**config.mk**
```make
export PLATFORM = ihp-sg13g2
export DESIGN_NAME = reg_store_seq
export DESIGN_NICKNAME = d
export VERILOG_FILES = /design/src/rtl/reg_pkg.sv /design/src/rtl/reg_prio_enc.sv /design/src/rtl/reg_store_seq.sv
export SDC_FILE = /design/constraint.sdc
export NUM_CORES = 1
export LEC_CHECK = 0
export BUFFER_PORTS_ARGS = -buffer_cell sg13g2_buf_4
export CAP_MARGIN = 40
export CORE_MARGIN = 25
export CORE_UTILIZATION = 57
export CTS_CLUSTER_SIZE = 4
export DETAILED_ROUTE_END_ITERATION = 10
export GPL_ROUTABILITY_DRIVEN = 0
export PLACE_DENSITY = 0.92
export SLEW_MARGIN = 20
export SYNTH_ARGS = -nofsm -noshare
export SYNTH_HDL_FRONTEND = slang
export SYNTH_SLANG_ARGS = --single-unit
export TNS_END_PERCENT = 100
```
**constraint.sdc**
```tcl
create_clock -name clk -period 2 [get_ports clk]
set_clock_uncertainty 0.2 [all_clocks]
set_input_delay 0.2 -clock clk [delete_from_list [all_inputs] [get_ports clk]]
set_output_delay 0.2 -clock clk [all_outputs]
set_load 0.005 [all_outputs]
```
**src/rtl/reg_pkg.sv**
```systemverilog
// Shared constants and FSM state type for the multi-register store sequencer.
package reg_pkg;
  localparam int NUM_REGS  = 16;
  localparam int DATA_W    = 32;
  localparam int ADDR_W    = 32;
  localparam int ADDR_STEP = 4;
  localparam int IDX_W     = $clog2(NUM_REGS);

  typedef enum logic [1:0] {IDLE, SEND, DONE} state_e;
endpackage

```
**src/rtl/reg_prio_enc.sv**
```systemverilog
// Lowest-set-bit priority encoder: index of the lowest request bit plus an any flag.
module reg_prio_enc #(
  parameter int N  = 16,
  parameter int IW = $clog2(N)
) (
  input  logic [N-1:0]  req_i,
  output logic [IW-1:0] idx_o,
  output logic          any_o
);
  // Scan high-to-low so the lowest set bit wins the last assignment.
  always_comb begin
    idx_o = '0;
    for (int i = N - 1; i >= 0; i--) begin
      if (req_i[i]) idx_o = IW'(i);
    end
  end

  assign any_o = |req_i;
endmodule

```
**src/rtl/reg_store_seq.sv**
```systemverilog
// STM-style store sequencer: snapshots the bank on accept and streams one {addr,data} beat per listed register.
// Optional base-register writeback outputs (wb_valid, wb_addr) when STM_WRITEBACK_EN is defined.
module reg_store_seq
  import reg_pkg::*;
(
  input  logic                       clk,
  input  logic                       rst,
  input  logic                       start,
  input  logic [NUM_REGS-1:0]        reg_list,
  input  logic [ADDR_W-1:0]          base_addr,
  input  logic [NUM_REGS*DATA_W-1:0] regs_flat,
  output logic                       str_valid,
  input  logic                       str_ready,
  output logic [ADDR_W-1:0]          str_addr,
  output logic [DATA_W-1:0]          str_data,
  output logic                       busy,
  output logic                       done
`ifdef STM_WRITEBACK_EN
  ,
  output logic                       wb_valid,
  output logic [ADDR_W-1:0]          wb_addr
`endif
);
  state_e                           state_q, state_d;
  logic [NUM_REGS-1:0]              mask_q, mask_d;
  logic [ADDR_W-1:0]                addr_q, addr_d;
  logic                             busy_q, busy_d;
  logic [NUM_REGS-1:0][DATA_W-1:0]  snap_q;
  logic                             accept;
  logic [IDX_W-1:0]                 pend_idx;
  logic                             pend_any;

  reg_prio_enc #(.N(NUM_REGS), .IW(IDX_W)) u_enc (
    .req_i (mask_q),
    .idx_o (pend_idx),
    .any_o (pend_any)
  );

  always_ff @(posedge clk) begin
    if (rst) begin
      state_q <= IDLE;
      mask_q  <= '0;
      addr_q  <= '0;
      busy_q  <= 1'b0;
      snap_q  <= '0;
    end else begin
      state_q <= state_d;
      mask_q  <= mask_d;
      addr_q  <= addr_d;
      busy_q  <= busy_d;
      if (accept) snap_q <= regs_flat;
    end
  end

  always_comb begin
    state_d = state_q;
    mask_d  = mask_q;
    addr_d  = addr_q;
    busy_d  = busy_q;
    accept  = 1'b0;
    case (state_q)
      IDLE: begin
        if (start) begin
          accept  = 1'b1;
          mask_d  = reg_list;
          addr_d  = base_addr;
          // An empty list goes straight to DONE without ever raising busy.
          busy_d  = |reg_list;
          state_d = (|reg_list) ? SEND : DONE;
        end
      end
      SEND: begin
        if (str_ready) begin
          mask_d[pend_idx] = 1'b0;
          // addr_q ends at base + popcount*step, which doubles as the writeback address.
          addr_d = addr_q + ADDR_W'(ADDR_STEP);
          if (mask_d == '0) state_d = DONE;
        end
      end
      DONE: begin
        state_d = IDLE;
        busy_d  = 1'b0;
      end
      default: state_d = IDLE;
    endcase
  end

  assign str_valid = (state_q == SEND) && pend_any;
  assign str_addr  = str_valid ? addr_q : '0;
  assign str_data  = str_valid ? snap_q[pend_idx] : '0;
  assign busy      = busy_q;
  assign done      = (state_q == DONE);

`ifdef STM_WRITEBACK_EN
  assign wb_valid = done;
  assign wb_addr  = addr_q;
`endif
endmodule

```
==> results of run 1 <==
## kinds of logic after synthesis
family,Yosys count
AOI/OAI and AO/OA,984
buffers and inverters,444
muxes,64
and+or+nand+nor,1747
DFF,563
other,1
## through the flow
stage	util [%]	setup TNS, ps	area [µm²]	instances
3_5_place_dp	76.46	-13080	74170	5417
3_3_place_gp	76.43	-9579	74140	5412
2_1_floorplan	-	0	60140	4365
## synth_stat cells (all sizes together)
library cell,n
nor2,61
inv,44
nor4,110
nand3,48
and2,18
or4,5
a21o,14
nand4,106
and4,1
a21oi,600
tiehi,1
nor2b,5
dfrbpq,563
a221oi,85
o21ai,241
mux2,64
nor3,81
nand3b,1
or2,18
nand2,1151
buf,400
or3,1
a22oi,44
nand2b,135
and3,6
==> run summary, run 1 <==
The fraction of the yosys area taken by sequential cells came out at between 40% and 50%. After synthesis, the largest family of logic cells by area is simple AND/OR/NAND/NOR gates. Summing the areas of all compound-gate instances in the mapped netlist gives 16.98% of the synthesized area. The number of buffers added for setup after CTS came out at 36. The synthesis warning total came out at 1.

Row generation in the floorplan step produced 82 rows. The count of unique library cells instantiated by Yosys came out at 32. In this run the count of I/O pins placed on the die edge is 631. The run stopped with a tool error. The run ended at 4_1_cts. The top cell type's share of synthesized area came out at approximately 49%. Measured along the y axis, the die boundary spans between 300 and 400 µm. The H-tree level count came out at 5. The synthesized-area fraction occupied by and/or/nand/nor cells came out at between 20 and 30%. From left edge to right edge, the die measures roughly 360 µm. The mux share of post-synthesis cell area came out at under 10%. The deepest clock path buffer count came out at 4.

For this design, the sink count on the clock tree is between 500 and 600. The starting density of the core came out at about 58%. Buffers inserted to repair hold after CTS numbered 563. The synthesized-area fraction occupied by xor and xnor cells is 0%. Synthesis produced a netlist whose cell count is 3803. The half-perimeter wire length after placement came out at ~160000 µm. In this run, synthesis produced a sequential element count of about 560. The total standard cell area after synthesis is between 50000 and 60000 µm². Sorting the synthesized cells by area gives the leading types as sg13g2_dfrbpq_1 49%, sg13g2_nand2_1 15%, sg13g2_a21oi_1 9.7%, sg13g2_o21ai_1 3.9%, sg13g2_buf_1 3.3%. Of all cell types, the one taking the most synthesized area is sg13g2_dfrbpq_1.

At the placement stage, the worst setup path has a slack of -567.4 ps. The post-cts sizing count came out at between 150 and 200. The average instance in the mapped netlist occupies between 10 and 15 µm². The number of buffer cells added on primary ports came out at 630. Clock tree synthesis inserted a total of 190 buffers. The clock tree root driver cell is sg13g2_buf_16. The tool reported: "[ERROR DPL-0033] detailed placement checks failed during check placement".
==> run 2, diff against run 1 <==
--- a/config.mk
+++ b/config.mk
@@ -8,11 +8,10 @@
 export BUFFER_PORTS_ARGS = -buffer_cell sg13g2_buf_4
 export CAP_MARGIN = 40
 export CORE_MARGIN = 25
-export CORE_UTILIZATION = 57
-export CTS_CLUSTER_SIZE = 4
+export CORE_UTILIZATION = 40
 export DETAILED_ROUTE_END_ITERATION = 10
 export GPL_ROUTABILITY_DRIVEN = 0
-export PLACE_DENSITY = 0.92
+export PLACE_DENSITY_LB_ADDON = 0.15
 export SLEW_MARGIN = 20
 export SYNTH_ARGS = -nofsm -noshare
 export SYNTH_HDL_FRONTEND = slang
==> run 2 against run 1 <==
Effect of this change:
- the flow now finishes, with violations (fanout limit, setup timing)
- area after synthesis is the same
- synthesized cell count is the same
==> run summary, run 2 <==
The run finished, with violations left. The checks that failed: fanout limit, setup timing. With fillers left out, the area of the finished cells amounts to roughly 92000 µm². The tree is rooted in a sg13g2_buf_16. The post-route non-filler standard cell count is 6167. The cell taking the most area after synthesis is sg13g2_dfrbpq_1.

The routed wire length on Metal4 came out at about 11000 µm. STA classifies the critical path startpoint as a register. The deepest clock path buffer count is 3 (-1). The total placed instance area came out at 74740 µm² (+0.77%). The overall die height came out at 424.4 µm (+17%).

The number of buffers created by CTS was 88 (-54%). Ranked by instance count, the synthesized netlist is headed by 1151 x sg13g2_nand2_1, 600 x sg13g2_a21oi_1, 563 x sg13g2_dfrbpq_1. After detailed routing, the number of remaining DRC violations is 0. The number of cells in the design after placement is 5440 (+0.42%).

In the final layout, the registers with the most flip-flops are snap_q: 512 flops, addr_q: 32 flops, mask_q: 16 flops. Traced cell by cell, the critical path runs through nor2b_2, buf_2, nor2_2, a221oi_1, a21oi_2, buf_4, buf_8, buf_2, o21ai_1, nor4_2, buf_2, o21ai_1, buf_4. IR analysis of the VDD net gives a maximum drop of about 24 mV. The initial antenna violation count came out at 1. The clock transition time at the flip-flop clock pins of the worst setup and hold paths came out at approximately 30 ps. In the post-synthesis netlist, the biggest area contributors are sg13g2_dfrbpq_1 49%, sg13g2_nand2_1 15%, sg13g2_a21oi_1 9.7%, sg13g2_o21ai_1 3.9%, sg13g2_buf_1 3.3%.

After routing, the total negative slack on setup checks comes to -27400 ps. The path type of the worst min-delay path is reg -> reg. The synthesized area divided by synthesized cell count came out at 14.74 µm² (unchanged). The core box area came out at about 140000 µm².

The kind of critical path is reg -> out. The pre-antenna-repair detailed-routing pass consisted of 5 iterations. The clock network latency to the later pin of the worst-skew pair is roughly 340 ps.

The tap cell count came out at 0. The die span in x came out at 424.4 µm (+17%). For this block, the routed nets add up to between 200000 and 250000 µm of wire. The number of buffer cells added on primary ports came to 630 (unchanged). More flip-flops sit in one register than any other, and that register is snap_q. The worst endpoint data arrival time is between 2000 and 2500 ps. The most used flip-flop cell after synthesis is sg13g2_dfrbpq_1. The number of nets still failing antenna checks after routing is 0. The synthesized instance count came out at 3803 (unchanged). The number of max-fanout violations in the final report came out at 1. Using the TritonRoute via totals, the vias-per-cell ratio works out to between 5 and 6. The count of unique library cells instantiated by Yosys came out at 32 (unchanged).

The top cell type's share of synthesized area was 49.20% (unchanged). The global-route total usage across every layer is ~15%. The count of standard-cell rows came to 98 (+20%). The fraction of the yosys area taken by sequential cells came out at 49.20% (unchanged).

The slew at the pin closest to its max-slew limit is around 370 ps. The static power due to leakage came out at between 3000 and 4000 nW. The total via count in the routed design came out at 36040. The shortest period the worst path allows came out at 2749 ps. The amount of wire on Metal3 after detailed routing came out at about 96000 µm. The per-cell routed wire length is approximately 34 µm. The die footprint is between 150000 and 200000 µm². The most common cell after layout, fill and taps aside is sg13g2_nand2_1. The number of flip-flops under the largest register name is between 500 and 600. Grouping stages by cell kind, the critical path spends the most delay in compound AO/OA/AOI/OAI gates. The max-slew violation count is 0. The via count of the first global-routing pass was ~36000. The synthesized flop and latch total is 563 (unchanged).

The final-stage net count came out at 6722. The H-tree level count is 4 (-1). The total standard cell area after synthesis came out at 56060 µm² (unchanged).

The wire length of the first global-routing pass came out at just under 300000 µm. The half-perimeter wire length after placement is 160100 µm (+1.1%). The worst max-slew margin expressed relative to the limit came out at roughly 85%. The synthesis warning total is 1 (unchanged). Yosys instantiated no cell more often than sg13g2_nand2_1.

The required time of the critical path came out at 1600 ps. The total of fill cells in the finished design is between 6000 and 7000. The CTS tree is built. Compared with the post-synthesis result, the final layout area differs by 63.41%. The number of clock sinks came to 563 (unchanged). The top-level I/O count is 631 (unchanged). The final critical path takes up 137.5% of the cycle. Derived from the worst setup path, the maximum achievable clock frequency is around 0.36 GHz.

The remaining global-route overflow came out at 0. The pin count of the biggest net entering global routing came out at 17. The power per cell area came out at 558.0 nW/µm².

The fraction of final layout cells sized beyond drive strength 1 is a little over a fifth. In this design, the stage delay of the slowest critical-path cell is about 250 ps. The overall power is roughly 51 mW. The combined buffer and inverter count along the critical path came out at 6. The detailed router put a total of between 90000 and 100000 µm of wire on Metal2.

The most prevalent standard cell on the critical path is sg13g2_buf_2. The initial detailed-routing violation count is between 2000 and 3000. STA classifies the critical path endpoint as an output pin. Cells fill about two thirds of the core in the end. The library cells used most frequently in the layout, excluding fill and tap cells, are 1143 x sg13g2_nand2_1, 701 x sg13g2_buf_4, 585 x sg13g2_a21oi_1. The starting density of the core came out at 40.47% (-17 points). The smallest setup slack after layout came out at -749.1 ps.

The largest fanout on the critical path is 8. Setup repair after global routing could not meet its margin everywhere. Setup violations remaining at the end of the flow were counted as 67. The cell with the biggest individual delay on the critical path is sg13g2_o21ai_1. The tool flagged a number of max-cap violations equal to 0. The number of endpoints with negative hold slack in the final report is 0.
-- run 2: cell counts after synthesis --
Identical to the previous run, type by type.
-- run 2: report_power, final --
| part | internal [mW] | switching [mW] |
|---|---|---|
| registers | 17.6 | 0.785 |
| logic | 10.8 | 11.1 |
| clock network | 7.11 | 3.67 |
-- run 2: final timing paths --
path / from / endpoint / slack [ps] / cells after the start
setup / recovery: mask_q[6] / str_data[1] / -750 / 13
hold / removal: snap_q[65] / snap_q[65] / 90 / 2
hold reg to reg: snap_q[65] / snap_q[65] / 90 / 2
setup reg to reg: mask_q[4] / state_q[1] / -110 / 11
-- run 2: layout make-up --
type | instances | area (µm²) | share of cell area [%]
diodes | 1 | 5.443 | 0.005941
tie cells | 563 | 4086 | 4.460
clock buffers | 98 | 4445 | 4.852
repair buffers | 2103 | 29330 | 32.01
multi-input cells | 2795 | 25900 | 28.27
inverters | 44 | 254.0 | 0.2773
flip-flops and latches | 563 | 27600 | 30.12
-- run 2: what timing repair did --
action                                 4_1_cts  5_1_grt
setup buffers                               44       30
pin swaps                                   90       83
hold buffers                               575        0
endpoints found under the hold margin      562        0
setup endpoints to repair                   67       73
resized for setup                          230      138
-- run 2: logic make-up (layout without fill, tap and decap cells) --
| logic type | Yosys count | in the layout | synth area share [%] |
|---|---|---|---|
| buf+inv | 444 | 2245 | 6.460 |
| other cells | 1 | 564 | 0.01295 |
| simple gates | 1747 | 1747 | 25.28 |
| flops | 563 | 563 | 49.20 |
| mux | 64 | 64 | 2.071 |
| compound gates | 984 | 984 | 16.98 |
-- run 2: layer usage --
metal   global-route usage, %  share of wire, %
Metal2                  34.00                48
Metal3                  24.22                46
Metal4                 0.6681               5.3
Metal5                 0.1437              0.32
-- run 2: tightest hold or removal path: cells and delay by family (launching register included) --
family	cells	cell delay, ps
AO/OA/AOI/OAI	1	50
flip-flops	1	170
AND/OR/NAND/NOR	1	30
-- run 2: per-stage QoR --
stage	setup slack [ps]	hold slack (ps)
final	-749.1	94.14
after global routing	-944.8	78.63
after CTS	-673.6	95.11
after detailed placement	-564.7	87.60
after global placement	-528.3	84.50
after floorplan	173.4	70.77
(Power assumes the default switching activity.)
==> run 3, diff against run 2 <==
==> constraint.sdc (replaced) <==
create_clock -name clk -period 3.3 [get_ports clk]
set_clock_uncertainty 0.2 [all_clocks]
set_input_delay 0.33 -clock clk [delete_from_list [all_inputs] [get_ports clk]]
set_output_delay 0.33 -clock clk [all_outputs]
set_load 0.005 [all_outputs]
==> run 3 against run 2 <==
Effect of this change:
- the flow finishes with violations (fanout limit)
- register-to-register slack better by 790 ps
- final cell count is 5.8% lower
- first-iteration DRC count fell by 5.7%
- utilization down 5.7 points
- clock-buffer cell count unchanged
- sequential share of layout area is 2.8 points higher
- critical path type unchanged
- largest power group is now sequential cells
==> run summary, run 3 (synthesis gave the netlist of run 2 again) <==
The number of buffers created by CTS is 88 (unchanged). The cell with the biggest individual delay on the critical path is sg13g2_o21ai_1. The per-cell routed wire length was 34.37 µm (+2.1%). The clock network latency to the later pin of the worst-skew pair came out at 340 ps (about the same). The flow ran to the end, but the final reports show violations. The fraction of the cycle the final worst path needs is slightly below 100%.

The internal power component is 18.70 mW (-47%). The number of buffer cells added on primary ports is 630 (unchanged). The design area came out at 83750 µm² (-8.6%). The minimum setup slack after placement came to 301.9 ps (+866.6 ps). The clock transition time at the flip-flop clock pins of the worst setup and hold paths is 30 ps (about the same). The switching component of the power is 8.620 mW (-45%).

Setup repair after global routing could not meet its margin everywhere. The worst endpoint data arrival time came to 2690 ps (+340 ps). The largest registers in the layout are snap_q: 512 flops, addr_q: 32 flops, mask_q: 16 flops.

The total via count in the routed design was 34150 (-5.2%). The total placed instance area came out at 70270 µm² (-6.0%). The via count of the first global-routing pass came out at 34550 (-4.0%). The smallest setup slack after layout is 80.33 ps (+829.4 ps). The power per cell area is 326.2 nW/µm² (-42%). Counting flops per register, the top entry is snap_q. The critical path is of the reg -> out type. The tap cell count was 0 (unchanged).

The worst register-to-register path ends at snap_q[346]. The initial detailed-routing violation count is 2569 (-5.7%). The path depth of the worst reg2reg path was 9 (-2). The worst max-slew margin expressed relative to the limit was 59.83% (-26 points). The global-route total usage across every layer came out at 14.05% (-0.47 points). The via density per instance was 5.878 (+0.60%). The starting density of the core is 40.47% (unchanged).

The largest fanout on the critical path is 8 (unchanged). The reg2reg setup slack is 680 ps (+790 ps). The start point of the worst min-delay path is regs_flat[280]. The overall die height came out at 424.4 µm (unchanged). The number of max-fanout violations in the final report came out at 1 (unchanged).

The static power due to leakage came out at 4088 nW (+7.8%). The switching fraction of total power is 31.55% (+1.0 points). The number of remaining DRC errors is 0 (unchanged). The portion of total power attributed to sequential cells came out at 40.9% (+5.0 points). The final-stage net count was 6365 (-5.3%). The deepest clock path buffer count came out at 3 (unchanged). The critical path goes through buf_1, or4_1, nor3_1, buf_4, buf_1, buf_1, nand2_1, o21ai_1, nor4_1, o21ai_1, buf_4. The die footprint came out at 180100 µm² (unchanged). The clock tree root driver cell is sg13g2_buf_16. By instance count, the cell type seen most on the critical path is sg13g2_buf_1. TritonCTS built the clock tree. The utilization after layout came out at 60.46% (-5.7 points).

The pin count of the biggest net entering global routing came out at 17 (unchanged). The top-level I/O count came out at 631 (unchanged). The clock share of power is 23.9% (+2.8 points).

The total of max-cap violations is 0 (unchanged). The number of clock sinks is 563 (unchanged). The shortest period the worst path allows is 3220 ps. The remaining global-route overflow was 0 (unchanged). The overall power is 27.32 mW (-47%). The worst hold path terminates at snap_q[280]. The number of endpoints with negative hold slack in the final report came out at 0 (unchanged). The H-tree level count is 4 (unchanged). The worst stage delay on the critical path is 310 ps (+60 ps). The relative contribution of combinational cells to total power came out at 35.2% (-7.8 points). The checks that failed: fanout limit.

The slew at the pin closest to its max-slew limit is 1007 ps (+639.8 ps). The detailed-router iteration count before antenna repair is 5 (unchanged). The wire length of the first global-routing pass is 280100 µm (-3.9%). The final count of negative-setup-slack endpoints was 0 (-100%). The min-delay analysis places its worst path in the category in -> reg. The worst setup path is launched from a register.

The total negative slack for setup checks came out at 0 ps (+27400 ps). The max-slew violation count came out at 0 (unchanged). The core box area came out at 138500 µm² (unchanged). The number of nets still failing antenna checks after routing is 0 (unchanged). Leaving out fill and tap cells, the most frequent cells in the layout are 1151 x sg13g2_nand2_1, 635 x sg13g2_buf_4, 597 x sg13g2_a21oi_1.

The library cell used most frequently in the layout, excluding fill and tap cells, is sg13g2_nand2_1. The maximum frequency from static timing analysis came out at approximately 0.31 GHz. STA classifies the critical path endpoint as an output pin. The count of standard-cell rows came to 98 (unchanged). The die span in x is 424.4 µm (unchanged). The area growth from synthesis to layout is 49.38%. The number of flip-flops under the largest register name came out at 512 (unchanged). The worst supply voltage drop on vdd is 25.31 mV (+5.5%). The required time of the critical path is 2770 ps (+1170 ps). The fraction of final layout cells sized beyond drive strength 1 came out at 14.10% (-7.0 points). The instance count along the most critical hold path came to 3 (+1).

The initial antenna violation count is 3 (+2). The total wirelength of the detailed-routed design is 199600 µm (-3.8%). The antenna diode instance count came out at 0 (-1). The half-perimeter wire length after placement came out at 160200 µm (about the same).

The startpoint identified for the worst register-to-register timing path is state_q[0].
==> run 3: critical path: cells and delay by family (launching register included) <==
kind                   cells  cell delay (ps)
DFF                        1              200
buffers and inverters      5              940
AOI/OAI and AO/OA          2              470
and+or+nand+nor            4              750
==> run 3: layout make-up <==
cell class	count	area, µm²
flip-flops and latches	563	27580
inverters	44	241.3
multi-input cells	2795	24990
clock buffers	98	4445
tie cells	563	4086
fillers	7127	54770
repair buffers	1746	22410
==> run 3: repair_timing <==
action                                 in CTS  in global routing
setup buffers                               2                 11
endpoints found under the hold margin     535                  0
gates resized for setup                     7                 32
setup endpoints to repair                  23                 32
gates cloned                                0                  0
pin swaps                                   2                 18
hold buffers                              536                  0
==> run 3: power by group through the flow <==
stage	Clock, mW	Combinational [mW]	Sequential (mW)
detailed placement	0	8.86	11.2
global placement	0	8.78	11.2
finish	6.53	9.62	11.2
global route	6.78	10.4	11.2
CTS	6.53	9.34	11.2
floorplan	0	5.62	10.9
==> run 3: worst max path at each step <==
stage | from | endpoint | slack, ps | depth (start not counted)
floorplan | mask_q[8] | str_data[0] | 1340 | 12
global placement | mask_q[6] | str_data[19] | 280 | 11
detailed placement | mask_q[6] | str_data[19] | 300 | 12
CTS | mask_q[5] | str_data[22] | 20 | 13
global route | mask_q[2] | str_data[1] | -20 | 13
finish | mask_q[2] | str_data[9] | 80 | 11
==> run 3: layer usage <==
layer   vias up  GRT usage [%]  wire (µm)
Metal1    16950              -          -
Metal4       41         0.6658      10380
Metal5        -              0        277
Metal2    15870          31.94      93260
Metal3     1287          24.31      95720
==> run 3: through the flow <==
step	instances	hold WS (ps)
final	5809	37.71
after global routing	5809	1.470
after CTS	5798	2.486
after detailed placement	5162	88.12
after global placement	5162	85.79
after floorplan	4365	70.77
==> run 4, diff against run 3 <==
--- a/config.mk
+++ b/config.mk
@@ -12,6 +12,7 @@
 export DETAILED_ROUTE_END_ITERATION = 10
 export GPL_ROUTABILITY_DRIVEN = 0
 export PLACE_DENSITY_LB_ADDON = 0.15
+export RECOVER_POWER = 50
 export SLEW_MARGIN = 20
 export SYNTH_ARGS = -nofsm -noshare
 export SYNTH_HDL_FRONTEND = slang
==> run 4 against run 3 <==
Effect of this change:
- the run still ends with fanout limit unresolved
- wire length about the same
- setup slack improved by 25 ps
- non-clock buffer count did not move
- final cell count unchanged
- fmax rose by 0.77%
- register-to-register slack worse by 90 ps
- critical path depth unchanged
- worst hold slack better by 16 ps
- clock-buffer cell count stayed put
- global-route usage unchanged
- combinational power is 0.5% lower
- highest routed layer unchanged
==> run summary, run 4 (synthesis gave the netlist of run 2 again) <==
The detailed-router iteration count before antenna repair came out at 5 (unchanged). Tracing the worst setup path back leads to its startpoint at mask_q[2]. The initial antenna violation count came to 3 (unchanged). The number of clock sinks came out at 563 (unchanged). The initial detailed-routing violation count is 2592 (+0.90%). In this run the worst hold path is classified as in -> reg. The starting density of the core came to 40.47% (unchanged). The total negative slack for setup checks is 0 ps (unchanged).

The total via count in the routed design is 34150 (-0.0088%). The area of the multi-input gates is 24950 µm² (-0.16%). The clock transition time at the flip-flop clock pins of the worst setup and hold paths is 30 ps (about the same).

The top-level I/O count came out at 631 (unchanged). The worst endpoint data arrival time is 2670 ps (-20 ps). The run finished, with violations left. The area growth from synthesis to layout is 49.14%.

The half-perimeter wire length after placement came out at 160200 µm (unchanged). The number of nets still failing antenna checks after routing was 0 (unchanged). The smallest setup slack after layout is 105.0 ps (+24.62 ps). The power per cell area came to 326.1 nW/µm² (about the same). Walking the worst path, the cells encountered are buf_1, or4_1, nor3_1, buf_4, buf_1, buf_1, nand2_1, o21ai_1, nor4_1, o21ai_1, buf_4.

The total wirelength of the detailed-routed design came out at 199500 µm (about the same). The number of buffers created by CTS came out at 88 (unchanged). The minimum setup slack after placement came out at 301.9 ps (unchanged). The slew at the pin closest to its max-slew limit is 852.2 ps (-155.1 ps). The wire length of the first global-routing pass is 280100 µm (unchanged). The final count of negative-setup-slack endpoints was 0 (unchanged). The library cell used most frequently in the layout, excluding fill and tap cells, is sg13g2_nand2_1. The total of max-cap violations came out at 0 (unchanged). In this run the most critical hold path is launched from regs_flat[1].

The final-stage net count is 6365 (unchanged). STA classifies the critical path endpoint as an output pin. The worst register-to-register path begins at state_q[0]. The final reports fail on fanout limit.

The per-cell routed wire length came to 34.35 µm (about the same). The H-tree level count is 4 (unchanged). The critical path is of the reg -> out type. The sequential cell area is 27580 µm² (unchanged).

The worst register-to-register path ends at snap_q[346]. Setup repair after global routing could not meet its margin everywhere. The die span in x is 424.4 µm (unchanged).

In the layout the commonest cells are 1151 x sg13g2_nand2_1, 632 x sg13g2_buf_4, 597 x sg13g2_a21oi_1. The worst stage delay on the critical path was 300 ps (about the same). The remaining global-route overflow came to 0 (unchanged). The fraction of final layout cells sized beyond drive strength 1 came out at 13.75% (-0.34 points). The clock network latency to the later pin of the worst-skew pair was 340 ps (about the same). The number of remaining DRC errors was 0 (unchanged).

The count of standard-cell rows came out at 98 (unchanged). Counting flops per register, the top entry is snap_q. The deepest clock path buffer count came out at 3 (unchanged).

The via count of the first global-routing pass is 34550 (unchanged). The static power due to leakage is 4090 nW (about the same). The number of buffer cells added on primary ports is 630 (unchanged). The total of fill cells in the finished design was 7144 (+0.24%). The reg2reg setup slack came to 590 ps (-90 ps). The number of endpoints with negative hold slack in the final report came to 0 (unchanged).

The fraction of the cycle the final worst path needs is 96.82% (-0.75 points). The pin count of the biggest net entering global routing is 17 (unchanged). The shortest period the worst path allows came out at 3195 ps (-24.62 ps). The global-route total usage across every layer came out at 14.05% (unchanged). By instance count, the cell type seen most on the critical path is sg13g2_buf_1.

The element type at the critical path start is a register. The required time of the critical path is 2770 ps (about the same). Clock tree synthesis selected as its root buffer the cell sg13g2_buf_16. The largest registers in the layout are snap_q: 512 flops, addr_q: 32 flops, mask_q: 16 flops. The overall die height is 424.4 µm (unchanged). The via density per instance came out at 5.878 (about the same).

The instance count along the most critical hold path came out at 3 (unchanged). The tap cell count is 0 (unchanged). The number of max-fanout violations in the final report is 1 (unchanged). The path depth of the worst reg2reg path is 9 (unchanged). The maximum frequency from static timing analysis came to 0.3130 GHz (+0.77%).

For this design, the slowest cell found on the critical path is sg13g2_o21ai_1. The max-slew violation count is 0 (unchanged). The worst max-slew margin expressed relative to the limit came to 66.01% (+6.2 points). The worst supply voltage drop on vdd is 25.35 mV (+0.16%). The largest fanout on the critical path is 8 (unchanged). The CTS tree is built. The antenna diode instance count was 0 (unchanged). The core box area is 138500 µm² (unchanged). The number of flip-flops under the largest register name is 512 (unchanged).

The die footprint came out at 180100 µm² (unchanged). The worst hold path terminates at snap_q[1].
run 4: stage by stage:
stage	instances	hold WS [ps]	util, %	area, µm²	power [mW]
3_3_place_gp	5162	85.79	50.73	70270	20.01
4_1_cts	5798	2.486	60.30	83530	27.04
2_1_floorplan	4365	70.77	-	60140	16.56
6_report	5809	53.61	60.36	83610	27.27
3_5_place_dp	5162	88.12	50.73	70270	20.10
5_1_grt	5809	1.245	60.36	83610	28.42
run 4: final cells by class:
class                   count  area share [%]
clock buffers              98           5.316
inverters                  44          0.2886
multi-input cells        2795           29.84
flip-flops and latches    563           32.99
tie cells                 563           4.887
repair buffers           1746           26.68
run 4: critical path, delay by kind of cell, from the launching register on:
family	cells	cell delay (ps)
buf+inv	5	920
simple gates	4	740
compound gates	2	460
flops	1	200
run 4: metal layers:
| layer | up-vias | global-route usage, % | routed length (µm) | part of all wire [%] |
|---|---|---|---|---|
| Metal1 | 16950 | - | - | - |
| Metal2 | 15870 | 31.94 | 93280 | 47 |
| Metal3 | 1289 | 24.31 | 95800 | 48 |
| Metal4 | 34 | 0.6658 | 10260 | 5.1 |
| Metal5 | - | 0 | 173 | 0.087 |
run 4: timing repair:
item                                   CTS  global route
setup endpoints to repair               23            32
resized for setup                        7            32
pin swaps                                2            18
setup buffers                            2            11
endpoints found under the hold margin  535             0
hold buffers                           536             0
run 4: power by group:
group | switching [mW] | internal, mW
sequential | 0.521 | 10.7
clock | 2.22 | 4.31
combinational | 5.87 | 3.70
total | 8.60 | 18.7
run 4: worst max path at each step:
stage	to	slack (ps)	depth (start not counted)
after floorplan	str_data[0]	1340	12
after global placement	str_data[19]	280	11
after detailed placement	str_data[19]	300	12
after CTS	str_data[22]	20	13
after global routing	str_data[1]	-20	13
final	str_data[9]	100	11
